Note: the PDK is modified. The flow below ran on IHP SG13G2 with a modified .lib file, in which the cells' delays, pin capacitances and power were randomly rescaled. The results are therefore not those of the original IHP SG13G2. The other PDK files (.lef, .gds, wire RC) are unchanged.

File: config.mk
export PLATFORM = ihp-sg13g2
export DESIGN_NAME = multicycle_control_unit
export DESIGN_NICKNAME = d
export VERILOG_FILES = /design/src/rtl/multicycle_pkg.sv /design/src/rtl/multicycle_next_state.sv /design/src/rtl/multicycle_control_unit.sv
export SDC_FILE = /design/constraint.sdc
export NUM_CORES = 1
export LEC_CHECK = 0
export BUFFER_PORTS_ARGS = -buffer_cell sg13g2_buf_2
export CAP_MARGIN = 20
export CORE_AREA = 25 25 88 91
export CTS_CLUSTER_DIAMETER = 80
export CTS_CLUSTER_SIZE = 6
export DETAILED_ROUTE_END_ITERATION = 10
export DIE_AREA = 0 0 113 116
export GPL_TIMING_DRIVEN = 0
export LIB_FILES = /design/modified/sg13g2_stdcell_typ_1p20V_25C.lib
export PLACE_DENSITY = 0.4
export SYNTH_ARGS = -nofsm -noshare
export SYNTH_HDL_FRONTEND = slang
export SYNTH_SLANG_ARGS = --single-unit
File: constraint.sdc
create_clock -name clk -period 0.8 [get_ports clk]
set_input_delay 0.08 -clock clk [delete_from_list [all_inputs] [get_ports clk]]
set_output_delay 0.08 -clock clk [all_outputs]
set_load 0.02 [all_outputs]
File: src/rtl/multicycle_pkg.sv
// Shared types and encodings for the multicycle RV32I control unit:
// FSM state enum, opcode constants, datapath select encodings and opcode classification.
package multicycle_pkg;

    typedef enum logic [2:0] {
        ST_IF   = 3'd0,
        ST_ID   = 3'd1,
        ST_EX   = 3'd2,
        ST_MEM  = 3'd3,
        ST_WB   = 3'd4,
        ST_HALT = 3'd5
    } state_e;

    localparam logic [6:0] OP_R_TYPE = 7'b0110011;
    localparam logic [6:0] OP_I_TYPE = 7'b0010011;
    localparam logic [6:0] OP_LOAD   = 7'b0000011;
    localparam logic [6:0] OP_STORE  = 7'b0100011;
    localparam logic [6:0] OP_BRANCH = 7'b1100011;
    localparam logic [6:0] OP_JAL    = 7'b1101111;
    localparam logic [6:0] OP_JALR   = 7'b1100111;
    localparam logic [6:0] OP_ECALL  = 7'b1110011;

    localparam logic [1:0] ALUOP_ADD   = 2'b00;
    localparam logic [1:0] ALUOP_SUB   = 2'b01;
    localparam logic [1:0] ALUOP_FUNCT = 2'b10;

    localparam logic [1:0] SRCB_RS2  = 2'b00;
    localparam logic [1:0] SRCB_FOUR = 2'b01;
    localparam logic [1:0] SRCB_IMM  = 2'b10;

    localparam logic [1:0] WB_ALUOUT = 2'b00;
    localparam logic [1:0] WB_MDR    = 2'b01;
    localparam logic [1:0] WB_ALU    = 2'b10;

    localparam logic PCSRC_ALU    = 1'b0;
    localparam logic PCSRC_ALUOUT = 1'b1;

    typedef enum logic [3:0] {
        CLS_R,
        CLS_I,
        CLS_LOAD,
        CLS_STORE,
        CLS_BRANCH,
        CLS_JAL,
        CLS_JALR,
        CLS_ECALL,
        CLS_UNKNOWN
    } op_class_e;

    function automatic op_class_e classify(input logic [6:0] opcode);
        op_class_e cls;
        case (opcode)
            OP_R_TYPE: cls = CLS_R;
            OP_I_TYPE: cls = CLS_I;
            OP_LOAD:   cls = CLS_LOAD;
            OP_STORE:  cls = CLS_STORE;
            OP_BRANCH: cls = CLS_BRANCH;
            OP_JAL:    cls = CLS_JAL;
            OP_JALR:   cls = CLS_JALR;
            OP_ECALL:  cls = CLS_ECALL;
            default:   cls = CLS_UNKNOWN;
        endcase
        return cls;
    endfunction

endpackage

File: src/rtl/multicycle_next_state.sv
// Combinational next-state logic for the multicycle control FSM.
// MULTICYCLE_MEM_WAIT_EN: IF and MEM hold until mem_ready is high.
module multicycle_next_state
    import multicycle_pkg::*;
#(
    parameter int STATE_W = 3
) (
    input  logic [STATE_W-1:0] state,
    input  logic [6:0]         opcode,
    input  logic               alu_bcond,
    input  logic               ecall_halt,
    input  logic               mem_ready,
    output logic [STATE_W-1:0] next_state
);

    localparam logic [STATE_W-1:0] S_IF   = STATE_W'(ST_IF);
    localparam logic [STATE_W-1:0] S_ID   = STATE_W'(ST_ID);
    localparam logic [STATE_W-1:0] S_EX   = STATE_W'(ST_EX);
    localparam logic [STATE_W-1:0] S_MEM  = STATE_W'(ST_MEM);
    localparam logic [STATE_W-1:0] S_WB   = STATE_W'(ST_WB);
    localparam logic [STATE_W-1:0] S_HALT = STATE_W'(ST_HALT);

    op_class_e cls;
    logic      mem_go;

`ifdef MULTICYCLE_MEM_WAIT_EN
    assign mem_go = mem_ready;
`else
    assign mem_go = 1'b1;
    logic unused_mem_ready;
    assign unused_mem_ready = mem_ready;
`endif

    always_comb begin
        cls        = classify(opcode);
        next_state = S_IF;
        case (state)
            S_IF:   next_state = mem_go ? S_ID : S_IF;
            S_ID:   next_state = S_EX;
            S_EX: begin
                case (cls)
                    CLS_LOAD, CLS_STORE: next_state = S_MEM;
                    CLS_BRANCH:          next_state = alu_bcond ? S_IF : S_WB;
                    CLS_JAL:             next_state = S_IF;
                    CLS_ECALL:           next_state = ecall_halt ? S_HALT : S_WB;
                    default:             next_state = S_WB;
                endcase
            end
            S_MEM: begin
                if (!mem_go)
                    next_state = S_MEM;
                else if (cls == CLS_LOAD)
                    next_state = S_WB;
                else
                    next_state = S_IF;
            end
            S_WB:   next_state = S_IF;
            S_HALT: next_state = S_HALT;
            // Unreachable encodings recover to a fresh fetch
            default: next_state = S_IF;
        endcase
    end

endmodule

File: src/rtl/multicycle_control_unit.sv
// Multicycle RV32I control unit: state register plus Moore output decode.
// MULTICYCLE_MEM_WAIT_EN: stall IF/MEM on mem_ready and gate ir_write with it.
module multicycle_control_unit
    import multicycle_pkg::*;
#(
    parameter int STATE_W = 3
) (
    input  logic       clk,
    input  logic       reset_n,
    input  logic [6:0] opcode,
    input  logic       alu_bcond,
    input  logic       ecall_halt,
    input  logic       mem_ready,
    output logic       pc_write,
    output logic       pc_source,
    output logic       i_or_d,
    output logic       mem_read,
    output logic       mem_write,
    output logic       ir_write,
    output logic [1:0] mem_to_reg,
    output logic       reg_write,
    output logic       alu_src_a,
    output logic [1:0] alu_src_b,
    output logic [1:0] ALUOp,
    output logic       is_halted
);

    generate
        if (STATE_W < 3) begin : g_state_w_check
            $error("multicycle_control_unit: STATE_W must be at least 3");
        end
    endgenerate

    localparam logic [STATE_W-1:0] S_IF   = STATE_W'(ST_IF);
    localparam logic [STATE_W-1:0] S_ID   = STATE_W'(ST_ID);
    localparam logic [STATE_W-1:0] S_EX   = STATE_W'(ST_EX);
    localparam logic [STATE_W-1:0] S_MEM  = STATE_W'(ST_MEM);
    localparam logic [STATE_W-1:0] S_WB   = STATE_W'(ST_WB);
    localparam logic [STATE_W-1:0] S_HALT = STATE_W'(ST_HALT);

    logic [STATE_W-1:0] state;
    logic [STATE_W-1:0] next_state;
    op_class_e          cls;

    multicycle_next_state #(
        .STATE_W (STATE_W)
    ) u_next_state (
        .state      (state),
        .opcode     (opcode),
        .alu_bcond  (alu_bcond),
        .ecall_halt (ecall_halt),
        .mem_ready  (mem_ready),
        .next_state (next_state)
    );

    // Asynchronous reset drops straight to IF so in-flight strobes vanish immediately
    always_ff @(posedge clk or negedge reset_n) begin
        if (!reset_n)
            state <= S_IF;
        else
            state <= next_state;
    end

    always_comb begin
        pc_write   = 1'b0;
        pc_source  = PCSRC_ALU;
        i_or_d     = 1'b0;
        mem_read   = 1'b0;
        mem_write  = 1'b0;
        ir_write   = 1'b0;
        mem_to_reg = WB_ALUOUT;
        reg_write  = 1'b0;
        alu_src_a  = 1'b0;
        alu_src_b  = SRCB_RS2;
        ALUOp      = ALUOP_ADD;
        is_halted  = 1'b0;
        cls        = classify(opcode);
        case (state)
            S_IF: begin
                mem_read = 1'b1;
                i_or_d   = 1'b0;
`ifdef MULTICYCLE_MEM_WAIT_EN
                ir_write = mem_ready;
`else
                ir_write = 1'b1;
`endif
            end
            S_ID: begin
                alu_src_a = 1'b0;
                alu_src_b = SRCB_IMM;
                ALUOp     = ALUOP_ADD;
            end
            S_EX: begin
                case (cls)
                    CLS_R: begin
                        alu_src_a = 1'b1;
                        alu_src_b = SRCB_RS2;
                        ALUOp     = ALUOP_FUNCT;
                    end
                    CLS_I: begin
                        alu_src_a = 1'b1;
                        alu_src_b = SRCB_IMM;
                        ALUOp     = ALUOP_FUNCT;
                    end
                    CLS_LOAD, CLS_STORE, CLS_JALR: begin
                        alu_src_a = 1'b1;
                        alu_src_b = SRCB_IMM;
                        ALUOp     = ALUOP_ADD;
                    end
                    CLS_BRANCH: begin
                        alu_src_a = 1'b1;
                        alu_src_b = SRCB_RS2;
                        ALUOp     = ALUOP_SUB;
                        if (alu_bcond) begin
                            pc_write  = 1'b1;
                            pc_source = PCSRC_ALUOUT;
                        end
                    end
                    CLS_JAL: begin
                        // ALU computes PC+4 for rd while ALUOut (PC+imm from ID) feeds the PC
                        alu_src_a  = 1'b0;
                        alu_src_b  = SRCB_FOUR;
                        ALUOp      = ALUOP_ADD;
                        reg_write  = 1'b1;
                        mem_to_reg = WB_ALU;
                        pc_write   = 1'b1;
                        pc_source  = PCSRC_ALUOUT;
                    end
                    default: ;
                endcase
            end
            S_MEM: begin
                i_or_d = 1'b1;
                if (cls == CLS_LOAD) begin
                    mem_read = 1'b1;
                end else if (cls == CLS_STORE) begin
                    mem_write = 1'b1;
                    alu_src_a = 1'b0;
                    alu_src_b = SRCB_FOUR;
                    ALUOp     = ALUOP_ADD;
                    pc_write  = 1'b1;
                    pc_source = PCSRC_ALU;
                end
            end
            S_WB: begin
                alu_src_a = 1'b0;
                alu_src_b = SRCB_FOUR;
                ALUOp     = ALUOP_ADD;
                pc_write  = 1'b1;
                pc_source = (cls == CLS_JALR) ? PCSRC_ALUOUT : PCSRC_ALU;
                case (cls)
                    CLS_R, CLS_I: begin
                        reg_write  = 1'b1;
                        mem_to_reg = WB_ALUOUT;
                    end
                    CLS_LOAD: begin
                        reg_write  = 1'b1;
                        mem_to_reg = WB_MDR;
                    end
                    CLS_JALR: begin
                        reg_write  = 1'b1;
                        mem_to_reg = WB_ALU;
                    end
                    default: ;
                endcase
            end
            S_HALT: is_halted = 1'b1;
            default: ;
        endcase
    end

endmodule

File: ihp-sg13g2_excerpts/config.mk
# Excerpt of ihp-sg13g2/config.mk
# A value set with ?= is a default, which the design's own settings replace.
export DONT_USE_CELLS += \
sg13g2_lgcp_1 \
sg13g2_sighold \
sg13g2_slgcp_1 \
sg13g2_dfrbp_2
export IO_PLACER_V ?= Metal2
export IO_PLACER_H ?= Metal3
export CORE_MARGIN ?= 17.5
export PLACE_DENSITY ?= 0.65
export MIN_ROUTING_LAYER    ?= Metal2
export MAX_ROUTING_LAYER    ?= Metal5
File: ihp-sg13g2_excerpts/tech.lef
# Excerpt of ihp-sg13g2/lef/sg13g2_tech.lef
LAYER Metal2
  TYPE ROUTING ;
  DIRECTION VERTICAL ;
  PITCH 0.48 ;
  WIDTH 0.20 ;
END Metal2
LAYER Metal3
  TYPE ROUTING ;
  DIRECTION HORIZONTAL ;
  PITCH 0.42 ;
  WIDTH 0.20 ;
END Metal3
LAYER Metal4
  TYPE ROUTING ;
  DIRECTION VERTICAL ;
  PITCH 0.48 ;
  WIDTH 0.20 ;
END Metal4
LAYER Metal5
  TYPE ROUTING ;
  DIRECTION HORIZONTAL ;
  PITCH 0.42 ;
  WIDTH 0.20 ;
END Metal5
# Excerpt of ihp-sg13g2/lef/sg13g2_stdcell.lef
SITE CoreSite
  CLASS CORE ;
  SIZE 0.48 BY 3.78 ;
END CoreSite
File: ihp-sg13g2_excerpts/setRC.tcl
# Excerpt of ihp-sg13g2/setRC.tcl
# kohm/um and pF/um, for estimates until the routed wires are extracted.
set_layer_rc -layer Metal2 -resistance 2.53519E-03 -capacitance 1.69121E-04
set_layer_rc -layer Metal3 -resistance 1.54329E-03 -capacitance 1.82832E-04
set_layer_rc -layer Metal4 -resistance 6.31424E-04 -capacitance 1.66454E-04
set_layer_rc -layer Metal5 -resistance 6.84051E-04 -capacitance 8.57431E-05
set_wire_rc -signal -resistance 2.07259E-03 -capacitance 1.73072E-04
set_wire_rc -clock -resistance 2.48603E-03 -capacitance 1.44812E-04
File: ihp-sg13g2_excerpts/modified/cells.lib
/* modified .lib: these are not the original PDK's values */
/* Excerpt of the modified library that the flow read. It holds, for a selection of cell families,
   the type with the most instances after synthesis of run 1. It also covers part of the worst setup
   path after synthesis of run 1. Some of that path's arcs have their delay table, with only the
   index points near the path's slews and loads. The other tables are samples, cut to their first
   index points. Everything else is left out. */
/* /design/modified/sg13g2_stdcell_typ_1p20V_25C.lib (modified) */
library (sg13g2_stdcell_typ_1p20V_25C) {
  delay_model : table_lookup;
  capacitive_load_unit (1,pf);
  leakage_power_unit : "1pW";
  time_unit : "1ns";
  voltage_unit : "1V";
  nom_voltage : 1.2;
  power_lut_template (POWER_7x7ds1) {
    variable_1 : input_transition_time;
    variable_2 : total_output_net_capacitance;
  }
  lu_table_template (TIMING_DELAY_7x7ds1) {
    variable_1 : input_net_transition;
    variable_2 : total_output_net_capacitance;
  }
  power_lut_template (passive_POWER_7x1ds1) {
    variable_1 : input_transition_time;
  }
  cell (sg13g2_a21o_1) {
    area : 12.7008;
    cell_leakage_power : 351.417;
    pin (X) {
      direction : "output";
      function : "((A1*A2)+B1)";
      max_capacitance : 0.3;
      timing () {
        related_pin : "A1";
        timing_sense : positive_unate;
        timing_type : combinational;
        cell_rise (TIMING_DELAY_7x7ds1) {
          index_1 ("0.0186, 0.0966");
          index_2 ("0.001, 0.0234, 0.039");
          values ( \
            "0.0476535, 0.0893614, 0.115329", \
            "0.0688194, 0.110601, 0.136556" \
          );
        }
      }
      internal_power () {
        related_pin : "B1";
        rise_power (POWER_7x7ds1) {
          index_1 ("0.0186, 0.0966");
          index_2 ("0.001, 0.0234, 0.039");
          values ( \
            "0.00632544, 0.0067466, 0.00674806", \
            "0.0059651, 0.00632254, 0.00645825" \
          );
        }
      }
    }
    pin (A1) {
      direction : "input";
      capacitance : 0.00263605;
    }
    pin (A2) {
      direction : "input";
      capacitance : 0.00272312;
    }
    pin (B1) {
      direction : "input";
      capacitance : 0.00255268;
    }
  }
  cell (sg13g2_and3_1) {
    area : 12.7008;
    cell_leakage_power : 152.528;
    pin (X) {
      direction : "output";
      function : "(A*B*C)";
      max_capacitance : 0.3;
      timing () {
        related_pin : "A";
        timing_sense : positive_unate;
        timing_type : combinational;
        cell_rise (TIMING_DELAY_7x7ds1) {
          index_1 ("0.0186, 0.0966");
          index_2 ("0.001, 0.0234");
          values ( \
            "0.0458492, 0.0844091", \
            "0.062067, 0.100887" \
          );
        }
      }
    }
    pin (A) {
      direction : "input";
      capacitance : 0.00218072;
    }
    pin (B) {
      direction : "input";
      capacitance : 0.00216239;
    }
    pin (C) {
      direction : "input";
      capacitance : 0.00216933;
    }
  }
  cell (sg13g2_buf_1) {
    area : 7.2576;
    cell_leakage_power : 166.579;
    pin (X) {
      direction : "output";
      function : "A";
      max_capacitance : 0.3;
      timing () {
        related_pin : "A";
        timing_sense : positive_unate;
        timing_type : combinational;
        cell_rise (TIMING_DELAY_7x7ds1) {
          index_1 ("0.0186, 0.0966, 0.174");
          index_2 ("0.001, 0.0234");
          values ( \
            "0.0367787, 0.0853331", \
            "0.061401, 0.110429", \
            "0.0768031, 0.126376" \
          );
        }
      }
    }
    pin (A) {
      direction : "input";
      capacitance : 0.00239919;
    }
  }
  cell (sg13g2_dfrbpq_1) {
    area : 48.9888;
    cell_leakage_power : 699.407;
    pin (Q) {
      direction : "output";
      function : "IQ";
      max_capacitance : 0.3;
      timing () {
        related_pin : "CLK";
        timing_sense : non_unate;
        timing_type : rising_edge;
        cell_rise (TIMING_DELAY_7x7ds1) {
          index_1 ("0.0186, 0.0966");
          index_2 ("0.001, 0.0234");
          values ( \
            "0.114108, 0.161736", \
            "0.141535, 0.189582" \
          );
        }
      }
    }
    pin (CLK) {
      direction : "input";
      capacitance : 0.00285277;
      internal_power () {
        rise_power (passive_POWER_7x1ds1) {
          index_1 ("0.0186, 0.0966, 0.174");
          values ( \
            "0.0148027, 0.0142851, 0.0143204" \
          );
        }
      }
    }
    pin (D) {
      direction : "input";
      capacitance : 0.00146221;
    }
    pin (RESET_B) {
      direction : "input";
      capacitance : 0.00523926;
    }
    ff (IQ,IQN) {
      clear : "RESET_B'";
      clocked_on : "CLK";
      next_state : "D";
    }
  }
  cell (sg13g2_inv_1) {
    area : 5.4432;
    cell_leakage_power : 78.754;
    pin (Y) {
      direction : "output";
      function : "!(A)";
      max_capacitance : 0.3;
      timing () {
        related_pin : "A";
        timing_sense : negative_unate;
        timing_type : combinational;
        cell_rise (TIMING_DELAY_7x7ds1) {
          index_1 ("0.0186, 0.0966, 0.174");
          index_2 ("0.001, 0.0234");
          values ( \
            "0.0164518, 0.0679175", \
            "0.0318667, 0.101903", \
            "0.0395674, 0.128824" \
          );
        }
      }
    }
    pin (A) {
      direction : "input";
      capacitance : 0.00260938;
    }
  }
  cell (sg13g2_mux2_1) {
    area : 18.144;
    cell_leakage_power : 433.557;
    pin (X) {
      direction : "output";
      function : "(!S*A0)+(S*A1)";
      max_capacitance : 0.3;
      timing () {
        related_pin : "A0";
        timing_sense : positive_unate;
        timing_type : combinational;
        cell_fall (TIMING_DELAY_7x7ds1) {
          index_1 ("0.0186, 0.0966");
          index_2 ("0.001, 0.0234, 0.039");
          values ( \
            "0.0631705, 0.11155, 0.13591", \
            "0.083709, 0.132798, 0.157279" \
          );
        }
      }
    }
    pin (A0) {
      direction : "input";
      capacitance : 0.00272494;
    }
    pin (A1) {
      direction : "input";
      capacitance : 0.00282692;
    }
    pin (S) {
      direction : "input";
      capacitance : 0.0049493;
    }
  }
  cell (sg13g2_nand2_1) {
    area : 7.2576;
    cell_leakage_power : 141.367;
    pin (Y) {
      direction : "output";
      function : "!(A*B)";
      max_capacitance : 0.3;
    }
    pin (A) {
      direction : "input";
      capacitance : 0.00294365;
    }
    pin (B) {
      direction : "input";
      capacitance : 0.00303768;
    }
  }
  cell (sg13g2_nand2b_1) {
    area : 9.072;
    pin (Y) {
      direction : "output";
      function : "!(!A_N*B)";
      max_capacitance : 0.3;
      timing () {
        related_pin : "B";
        timing_sense : negative_unate;
        timing_type : combinational;
        cell_fall (TIMING_DELAY_7x7ds1) {
          index_1 ("0.0186, 0.0966");
          index_2 ("0.001, 0.0234");
          values ( \
            "0.0287701, 0.100705", \
            "0.0464885, 0.127654" \
          );
        }
      }
    }
    pin (A_N) {
      direction : "input";
      capacitance : 0.00228702;
    }
    pin (B) {
      direction : "input";
      capacitance : 0.00308588;
    }
  }
  cell (sg13g2_nor2b_1) {
    area : 9.072;
    pin (Y) {
      direction : "output";
      function : "!(A+!B_N)";
      max_capacitance : 0.3;
      timing () {
        related_pin : "B_N";
        timing_sense : positive_unate;
        timing_type : combinational;
        cell_rise (TIMING_DELAY_7x7ds1) {
          index_1 ("0.0186, 0.0966");
          index_2 ("0.001, 0.0234, 0.039");
          values ( \
            "0.0481667, 0.136143, 0.196306", \
            "0.0706374, 0.15878, 0.219128" \
          );
        }
      }
    }
    pin (A) {
      direction : "input";
      capacitance : 0.0020172;
    }
    pin (B_N) {
      direction : "input";
      capacitance : 0.00156349;
    }
  }
  cell (sg13g2_nor3_1) {
    area : 9.072;
    cell_leakage_power : 128.364;
    pin (Y) {
      direction : "output";
      function : "!(A+B+C)";
      max_capacitance : 0.3;
      internal_power () {
        related_pin : "C";
        rise_power (POWER_7x7ds1) {
          index_1 ("0.0186, 0.0966");
          index_2 ("0.001, 0.0234");
          values ( \
            "0.0030713, 0.00340914", \
            "0.00293173, 0.00318733" \
          );
        }
      }
    }
    pin (A) {
      direction : "input";
      capacitance : 0.00207758;
    }
    pin (B) {
      direction : "input";
      capacitance : 0.00208536;
    }
    pin (C) {
      direction : "input";
      capacitance : 0.00200014;
    }
  }
  cell (sg13g2_o21ai_1) {
    area : 9.072;
    cell_leakage_power : 193.759;
    pin (Y) {
      direction : "output";
      function : "!((A1+A2)*B1)";
      max_capacitance : 0.3;
      timing () {
        related_pin : "A2";
        timing_sense : negative_unate;
        timing_type : combinational;
        cell_rise (TIMING_DELAY_7x7ds1) {
          index_1 ("0.0186, 0.0966, 0.174");
          index_2 ("0.001, 0.0234, 0.039");
          values ( \
            "0.0456174, 0.168764, 0.252514", \
            "0.06856, 0.196554, 0.280578", \
            "0.0846628, 0.2237, 0.308066" \
          );
        }
      }
    }
    pin (A1) {
      direction : "input";
      capacitance : 0.00276467;
    }
    pin (A2) {
      direction : "input";
      capacitance : 0.00273929;
    }
    pin (B1) {
      direction : "input";
      capacitance : 0.0026319;
    }
  }
  cell (sg13g2_or4_1) {
    area : 14.5152;
    cell_leakage_power : 253.182;
    pin (X) {
      direction : "output";
      function : "(A+B+C+D)";
      max_capacitance : 0.3;
      timing () {
        related_pin : "A";
        timing_sense : positive_unate;
        timing_type : combinational;
        cell_rise (TIMING_DELAY_7x7ds1) {
          index_1 ("0.0186, 0.0966, 0.174");
          index_2 ("0.001, 0.0234");
          values ( \
            "0.064848, 0.131703", \
            "0.106205, 0.172913", \
            "0.134783, 0.202677" \
          );
        }
      }
    }
    pin (A) {
      direction : "input";
      capacitance : 0.00217379;
    }
    pin (B) {
      direction : "input";
      capacitance : 0.00209761;
    }
    pin (C) {
      direction : "input";
      capacitance : 0.00207009;
    }
    pin (D) {
      direction : "input";
      capacitance : 0.00200112;
    }
  }
}
# results with the modified .lib
======== Use of the excerpt's cells after synthesis of run 1 ========
cells by type
  cell             count  area (µm²)
  inv_1            7      38.1
  nor3_1           6      54.4
  nand2_1          6      43.5
  a21o_1           4      50.8
  nor2b_1          4      36.3
  o21ai_1          4      36.3
  dfrbpq_1         3      147.0
  nand2b_1         3      27.2
  and3_1           2      25.4
  mux2_1           1      18.1
  or4_1            1      14.5
  buf_1            1      7.3
  other types (8)  22     219.5
  total            64     718.5

======== Worst setup path after synthesis of run 1, arc by arc ========
No wires, ideal clock.
launch
  path type ............................... flip-flop to output port
  launch clock arrival .................... 0.0000 ns
arcs
  cell      arc       transitions   slew at the input (ns)  fanout  load (pF)  cell delay (ns)  output arrival (ns)
  dfrbpq_1  CLK to Q  rise to rise  0.0000                  5       0.0112     0.1293           0.1293
  nor2b_1   B_N to Y  rise to rise  0.0412                  2       0.0064     0.0758           0.2051
  nand2b_1  B to Y    rise to fall  0.0504                  5       0.0130     0.0767           0.2818
  mux2_1    A0 to X   fall to fall  0.0682                  2       0.0046     0.0840           0.3658
  o21ai_1   A2 to Y   fall to rise  0.0263                  1       0.0200     0.1527           0.5185
at the end point
  arrival ................................. 0.5185 ns
  data required time ...................... 0.7200 ns
  slack ................................... 0.2015 ns

# results with the modified .lib
==> results of run 1 <==
## final timing paths
| kind | from | endpoint | cells after the start |
|---|---|---|---|
| setup / recovery | opcode[3] | pc_write | 6 |
| hold / removal | reset_n | state[2]$_DFF_PN0_ | 1 |
| setup reg to reg | state[0]$_DFF_PN0_ | state[2]$_DFF_PN0_ | 4 |
| hold reg to reg | state[2]$_DFF_PN0_ | state[1]$_DFF_PN0_ | 1 |
| max in group asynchronous | reset_n | state[1]$_DFF_PN0_ | 1 |
| min in group clk | opcode[2] | state[1]$_DFF_PN0_ | 4 |
## critical path, cell delays in order
cell and delay [ns]:
buf_2 0.06, or2_1 0.12, nor4_2 0.14, nand3_1 0.12
nand4_1 0.05, buf_2 0.07
## layout by cell type (no fill, tap or decap), types with 4 or more instances in the layout
cell / count
inv_1: 7
nand2_1: 6
nor2_1: 5
buf_2: 29
a21o_1: 4
nand3_1: 4
nand4_1: 4
nor3_1: 5
o21ai_1: 4
## cells by family (layout without fill, tap and decap cells)
family	count (synthesis)	after routing	synth area share [%]
simple gates	43	43	57.3
flops	3	3	20.5
mux	1	1	2.53
buf+inv	8	36	6.31
compound gates	9	9	13.4
## final cells by class
type	instances	share of cell area [%]
flip-flops and latches	3	15.1
inverters	7	3.82
multi-input cells	53	54.7
repair buffers	25	22.7
clock buffers	4	3.64
## layer usage
layer	up-vias	share of wire [%]	wire length (µm)
Metal1	280	-	-
Metal5	-	0	0
Metal4	0	0.35	8
Metal2	216	55	1280
Metal3	4	44	1020
## through the flow
| step | util (%) | setup slack, ns | area (µm²) |
|---|---|---|---|
| after floorplan | - | 0.201 | 719 |
| after global placement | 23.6 | 0.0720 | 945 |
| after detailed placement | 23.6 | 0.0738 | 945 |
| after CTS | 24.5 | 0.00495 | 982 |
| after global routing | 24.9 | 0.0222 | 998 |
| final | 24.9 | 0.0811 | 998 |
## power groups by stage
stage,Combinational [µW],Clock (µW),Sequential [µW]
2_1_floorplan,348,0,445
3_3_place_gp,541,0,469
3_5_place_dp,541,0,471
4_1_cts,544,152,470
5_1_grt,607,162,503
6_report,542,151,488
## timing repair
| item | 4_1_cts | 5_1_grt |
|---|---|---|
| endpoints found under the setup margin | 0 | 6 |
| hold buffers | 0 | 0 |
| gates resized for setup | 0 | 6 |
==> metrics.csv, run 1 <==
metric,value,unit
reg.largest.list,state x3,
synthDistinctLibCells,20,
track_usage,2.56,%
row_count,17,
firstDrtPassIters,4,
slew_headroom,93.5,%
cts_tree,done,
fin_crit,0.719,ns
hp-class,input port to asynchronous set/reset pin,
synth_top_area_share,20.5,%
via_per_inst,5.43,
yosys.cell_count.top_type,inv_1,
num-fill-cells,314,
path_max_fanout,5,
syn-cell-area,719,µm²
maxSlewViolCount,0,
synth_area_per_cell,11.2,µm²
antennaDiodeCount,0,
die_h,116,µm
required,0.72,ns
worst_pin_slew,0.163,ns
fin_cells,92,
pwr-share-clk,12.8,%
area_delta_synth_final,38.9,%
hold_viol,0,
initial_core_util,17.9,%
critPathCaptureType,output port,
die_w,113,µm
switching_share,34.3,%
hold_slack,0.110,ns
largest_reg_flops,3,
dieArea,0.0131,mm²
yosys-top-cells-area,"dfrbpq_1 (20%), nor3_1 (7.6%), a21o_1 (7.1%), nand2_1 (6.1%), nand4_1 (6.1%)",
use_metal2,6.61,%
max_cap_violations,0,
top_usage_layer,Metal2,
synth.yosys.warnings,1,
drtIter0Drc,23,
ant_nets,0,
dpl.cell_count,89,
setup-tns-final,0,ns
ys_seq_elements,3,
cts-buffers-inserted,3,
peakVddDrop,0.00204,V
antenna_found_initial,0,
critical_path_class,input port to output port,
synth_common_cells,"inv_1 (7), nand2_1 (6), nor2_1 (6), nor3_1 (6)",
metal4_usage,0,%
grt_use_metal3,3.89,%
synth_fp_nets,76,
h-tree-depth,1,
postCtsSetupBuffers,0,
max_freq,1.39,GHz
clock-sinks,3,
ioPinCount,27,
dpl.hpwl,1980,µm
yosys_most_used_dff,dfrbpq_1,
period_share,89.9,%
start_kind,input port,
path_clk_slew,0.02,ns
pwr-share-comb,45.9,%
netlist_instances,64,
multi_input_area,546,µm²
cp_data_arrival_time,0.64,ns
rsz0062_at_grt,no,
setup_violations,0,
nets,105,
status,"complete, no violations",
top_register,state,
clock_tree.root_cell,buf_2,
synth_top_cell_by_area,dfrbpq_1,
port_buffers,25,
seq_area_frac_synth,20.5,%
grt_max_degree,9,
register_area,151,µm²
seqPwrFrac,41.3,%
finalPower,1180,µW
drt_wl_total,2310,µm
r2r_slack,0.20,ns
cts_buffer_depth,2,
final_layout_size_suffix_gt1_share,39.1,%
internal-power,776,µW
gp_congestion,0.491,
vias,500,
wire_per_inst,25.1,µm
drcViolationCount,0,
core_area,0.00401,mm²
p_leak,0.278,µW
overflow,0,
drv_fanout,0,
fin_skew,0.0000475,ns
grt_pass1_vias,538,
clock_latency,0.10,ns
grt_pass1_wl,3560,µm
well_tap_count,0,
power_switching,405,µW
p_per_area,1180,mW/mm²
Note: power is estimated with default switching activity, not from simulation.
==> run 2: changes to the inputs <==
BUFFER_PORTS_ARGS = -buffer_cell sg13g2_buf_4   (was -buffer_cell sg13g2_buf_2)
# results with the modified .lib
==> run 2 against run 1 <==
  * Total power rose by 6.1%
  * Cell count did not move
  * Wire length rose by 0.30%
  * Register-to-register slack barely moved
  * Maximum frequency fell by 1.7%
  * Cell area rose by 14%
  * Count of clock-buffer cells in the layout did not move
  * Non-clock buffer count did not move
  * Clock skew rose by 0.0018 ns
  * Die area did not move
  * Critical path type unchanged
  * Highest routed layer is now Metal3
==> metrics.csv, run 2 (synthesized netlist as in run 1, its figures left out) <==
metric,value,unit,change
status,"complete, no violations",,
top_register,state,,
drv_fanout,0,,unchanged
h-tree-depth,1,,unchanged
p_per_area,1100,mW/mm²,-6.7%
timing.final.ws_setup,0.0690,ns,-0.0121 ns
via_per_inst,5.48,,+0.80%
slew_headroom,93.0,%,-0.48 points
drtIter0Drc,42,,+83%
core_area,0.00401,mm²,unchanged
reg.largest.list,state x3,,
crit_path_max_incr_delay,0.15,ns,about the same
dieArea,0.0131,mm²,unchanged
period_share,91.4,%,+1.5 points
dpl.hpwl,2000,µm,+1.1%
area_delta_synth_final,57.8,%,
nets,105,,unchanged
p_leak,0.273,µW,-2.0%
final_layout_size_suffix_gt1_share,38.0,%,-1.1 points
cts_tree,done,,
post-place-ws,0.0666,ns,-0.00725 ns
max_freq,1.37,GHz,-1.7%
initial_core_util,17.9,%,unchanged
critical_path.most_common_cell,buf_4,,
well_tap_count,0,,unchanged
clock_latency,0.10,ns,about the same
critPathCaptureType,output port,,
worst_pin_slew,0.175,ns,+0.0121 ns
required,0.72,ns,about the same
hp-class,input port to asynchronous set/reset pin,,
start_kind,input port,,
row_count,17,,unchanged
final_util,28.3,%,+3.4 points
grt_use_metal3,4.20,%,+0.31 points
clock_tree.root_cell,buf_2,,
antennaDiodeCount,0,,unchanged
overflow,0,,unchanged
critPathSlowestCell,nor4_2,,
clock-sinks,3,,unchanged
fin_cells,92,,unchanged
hold_slack,0.113,ns,+0.00220 ns
r2r_slack,0.19,ns,about the same
wl_metal4,0,µm,-100%
layout_common_cells,"buf_4 (25), inv_1 (7), nand2_1 (5), nor3_1 (5), nor2_1 (5)",,
final_common_cell,buf_4,,
wire_per_inst,25.2,µm,+0.30%
ioPinCount,27,,unchanged
firstDrtPassIters,2,,-2
drcViolationCount,0,,unchanged
fin_skew,0.00186,ns,+0.00181 ns
cts_buffer_depth,2,,unchanged
critical_path_class,input port to output port,,
largest_reg_flops,3,,unchanged
setup_violations,0,,unchanged
maxSlewViolCount,0,,unchanged
max_cap_violations,0,,unchanged
antenna_found_initial,0,,unchanged
gp_congestion,0.488,,-0.55%
grt_max_degree,9,,unchanged
top_usage_layer,Metal2,,
port_buffers,25,,unchanged
die_h,116,µm,unchanged
cts-buffers-inserted,3,,unchanged
ant_nets,0,,unchanged
cp_data_arrival_time,0.65,ns,about the same
metal4_usage,0,%,unchanged
track_usage,2.53,%,-0.031 points
peakVddDrop,0.00155,V,-24%
path_cells,buf_4 > or2_1 > nor4_2 > nand3_1 > nand4_1 > buf_4,,
setup-tns-final,0,ns,unchanged
drt_wl_total,2320,µm,+0.30%
hold_viol,0,,unchanged
path_max_fanout,5,,unchanged
grt_pass1_vias,556,,+3.3%
path_clk_slew,0.02,ns,about the same
num-fill-cells,293,,-6.7%
wl_metal3,1070,µm,+4.7%
vias,504,,+0.80%
use_metal2,6.08,%,-0.53 points
grt_pass1_wl,3530,µm,-0.79%
dpl.cell_count,89,,unchanged
wl_metal2,1250,µm,-2.5%
fin_crit,0.731,ns,+0.0121 ns
die_w,113,µm,unchanged
## run 2: cell count changes in the layout (fill, tap and decap cells not counted)
| cell | change |
|---|---|
| buf_2 | -25 |
| nand2_2 | +1 |
| nand2_1 | -1 |
| dfrbpq_2 | -2 |
| buf_4 | +25 |
| dfrbpq_1 | +2 |
## run 2: repair_timing
item / in CTS / in global routing
setup buffers: 0 / 0
resized for setup: 0 / 5
endpoints found under the setup margin: 0 / 6
hold buffers: 0 / 0
endpoints found under the hold margin: 0 / 0
## run 2: final timing paths
check                              startpoint                 end  cells after the start
min in group clk                    opcode[1]  state[1]$_DFF_PN0_                      4
hold / removal                        reset_n  state[0]$_DFF_PN0_                      1
max in group asynchronous             reset_n  state[2]$_DFF_PN0_                      1
setup reg to reg           state[0]$_DFF_PN0_  state[2]$_DFF_PN0_                      4
setup / recovery                    opcode[3]            pc_write                      6
hold reg to reg            state[2]$_DFF_PN0_  state[1]$_DFF_PN0_                      1
## run 2: power by group
part	internal (µW)	switching (µW)	total, µW
registers	407	67.7	475
clock network	97.0	48.6	146
logic	336	295	632
total	840	412	1250
## run 2: critical path, delay by kind of cell
| kind | cells | cell delay (ns) |
|---|---|---|
| AND/OR/NAND/NOR | 4 | 0.45 |
| buffers and inverters | 2 | 0.13 |
## run 2: area by class of cell
type | count | area, µm² | area share (%)
Clock buffer | 4 | 36.3 | 3.20
Inverter | 7 | 38.1 | 3.36
Multi-Input combinational cell | 53 | 550 | 48.5
Sequential cell | 3 | 147 | 13.0
Timing Repair Buffer | 25 | 363 | 32.0
## run 2: metrics by stage
stage	cell area (µm²)	power [µW]
after floorplan	719	793
after global placement	1080	1100
after detailed placement	1080	1090
after CTS	1120	1240
after global routing	1130	1350
final	1130	1250
## run 2: layer usage
layer   part of all wire (%)  vias up
Metal1                     -      280
Metal5                     0        -
Metal4                     0        0
Metal3                    46        0
Metal2                    54      224
==> run 3: changes to the inputs <==
CTS_BUF_LIST = sg13g2_buf_4   (was unset)
# results with the modified .lib
==> run 3 against run 2 <==
  * Wire length about the same
  * Clock power increased by 32%
  * Count of clock-buffer cells in the layout decreased by 1
  * Combinational power about the same
  * Hold slack got worse by 0.013 ns
  * Critical path type unchanged
  * Largest cell class unchanged
  * Highest routed layer unchanged
==> metrics.csv, run 3 (synthesized netlist as in run 1, its figures left out) <==
metric,value,unit,change
initial_core_util,17.9,%,unchanged
path_cells,buf_4 > or2_1 > nor4_2 > nand3_1 > nand4_1 > buf_4,,
largest_reg_flops,3,,unchanged
well_tap_count,0,,unchanged
wl_metal4,0,µm,unchanged
dieArea,0.0131,mm²,unchanged
area_delta_synth_final,59.8,%,
drv_fanout,0,,unchanged
clock_latency,0.11,ns,about the same
die_w,113,µm,unchanged
critical_path_class,input port to output port,,
final_layout_size_suffix_gt1_share,38.0,%,unchanged
wl_metal2,1250,µm,+0.16%
crit_path_max_incr_delay,0.15,ns,about the same
slew_headroom,93.0,%,about the same
reg.largest.list,state x3,,
setup_violations,0,,unchanged
ioPinCount,27,,unchanged
dpl.hpwl,2000,µm,unchanged
status,"complete, no violations",,
cts_buffer_depth,2,,unchanged
fin_skew,0.000946,ns,-0.000910 ns
path_buf_inv,2,,unchanged
max_cap_violations,0,,unchanged
antennaDiodeCount,0,,unchanged
critPathCaptureType,output port,,
critPathSlowestCell,nor4_2,,
wl_metal3,1070,µm,about the same
ant_nets,0,,unchanged
clock-sinks,3,,unchanged
cp_data_arrival_time,0.65,ns,about the same
hold_viol,0,,unchanged
hp-class,input port to asynchronous set/reset pin,,
critical_path.most_common_cell,buf_4,,
required,0.72,ns,about the same
grt_pass1_vias,554,,-0.36%
via_per_inst,5.51,,+0.60%
grt_pass1_wl,3530,µm,unchanged
postPlaceCellArea,0.00108,mm²,unchanged
core_area,0.00401,mm²,unchanged
path_max_fanout,5,,unchanged
start_kind,input port,,
cts_tree,done,,
die_h,116,µm,unchanged
maxSlewViolCount,0,,unchanged
clock_tree.root_cell,buf_4,,
rsz0062_at_grt,no,,
setup-tns-final,0,ns,unchanged
period_share,91.4,%,about the same
final_common_cell,buf_4,,
critPathTopFamily,simple AND/OR/NAND/NOR gates,,
port_buffers,25,,unchanged
layout_common_cells,"buf_4 (28), inv_1 (8), nand2_1 (5), nor3_1 (5), nor2_1 (5)",,
fin_crit,0.731,ns,-0.0000278 ns
nets,105,,unchanged
worst_pin_slew,0.175,ns,-0.0000291 ns
track_usage,2.53,%,unchanged
drt_wl_total,2320,µm,about the same
drcViolationCount,0,,unchanged
firstDrtPassIters,2,,unchanged
drtIter0Drc,37,,-12%
antenna_found_initial,0,,unchanged
final_cell_area,0.00115,mm²,+1.3%
max_freq,1.37,GHz,about the same
grt_max_degree,9,,unchanged
h-tree-depth,1,,unchanged
p_per_area,1140,mW/mm²,+3.0%
path_clk_slew,0.02,ns,about the same
peakVddDrop,0.00230,V,+48%
vias,507,,+0.60%
top_register,state,,
gp_congestion,0.488,,unchanged
wire_per_inst,25.2,µm,about the same
overflow,0,,unchanged
p_leak,0.272,µW,-0.42%
row_count,17,,unchanged
cts-buffers-inserted,3,,unchanged
-- run 3: changes by cell type in the layout (fill, tap and decap cells not counted) --
cell,previous run,this run
buf_2,4,0
buf_4,25,28
inv_1,7,8
dfrbpq_1,3,2
dfrbpq_2,0,1
-- run 3: timing repair --
item / CTS / global route
pin swaps: 1 / 0
resized for setup: 0 / 6
setup buffers: 0 / 0
hold buffers: 0 / 0
setup endpoints to repair: 2 / 3
-- run 3: final timing paths --
path | start | endpoint | slack [ns] | cells after the start
setup / recovery | opcode[3] | pc_write | 0.07 | 6
hold / removal | reset_n | state[0]$_DFF_PN0_ | 0.1 | 1
setup reg to reg | state[0]$_DFF_PN0_ | state[2]$_DFF_PN0_ | 0.20 | 4
hold reg to reg | state[2]$_DFF_PN0_ | state[1]$_DFF_PN0_ | 0.20 | 1
max in group asynchronous | reset_n | state[2]$_DFF_PN0_ | 0.69 | 1
min in group clk | opcode[1] | state[1]$_DFF_PN0_ | 0.15 | 4
-- run 3: area by class of cell --
type,count,area [µm²]
clock buffer,3,43.5
fill,293,2860
inverter,7,38.1
clock inverter,1,5.44
timing repair buffer,25,363
sequential,3,149
multi-input combinational,53,550
-- run 3: metal layers --
| metal | GRT usage [%] | vias to the layer above | share of wire, % |
|---|---|---|---|
| Metal2 | 6.15 | 227 | 54 |
| Metal1 | - | 280 | - |
| Metal5 | 0 | - | 0 |
| Metal4 | 0 | 0 | 0 |
| Metal3 | 4.14 | 0 | 46 |
-- run 3: power by group --
group | internal, µW | switching (µW) | total (µW)
Clock | 141 | 52.4 | 193
Sequential | 413 | 67.4 | 480
Combinational | 337 | 295 | 632
Total | 890 | 415 | 1310
-- run 3: per-stage QoR --
stage | hold slack [ns] | cells | util (%) | total power [µW] | worst slack, ns
detailed placement | 0.205 | 89 | 27.0 | 1090 | 0.0666
global placement | 0.207 | 89 | 27.0 | 1100 | 0.0756
finish | 0.0996 | 92 | 28.6 | 1310 | 0.0690
floorplan | 0.151 | 64 | - | 793 | 0.201
CTS | 0.0987 | 92 | 28.0 | 1290 | 0.0135
global route | 0.0975 | 92 | 28.6 | 1400 | 0.00411
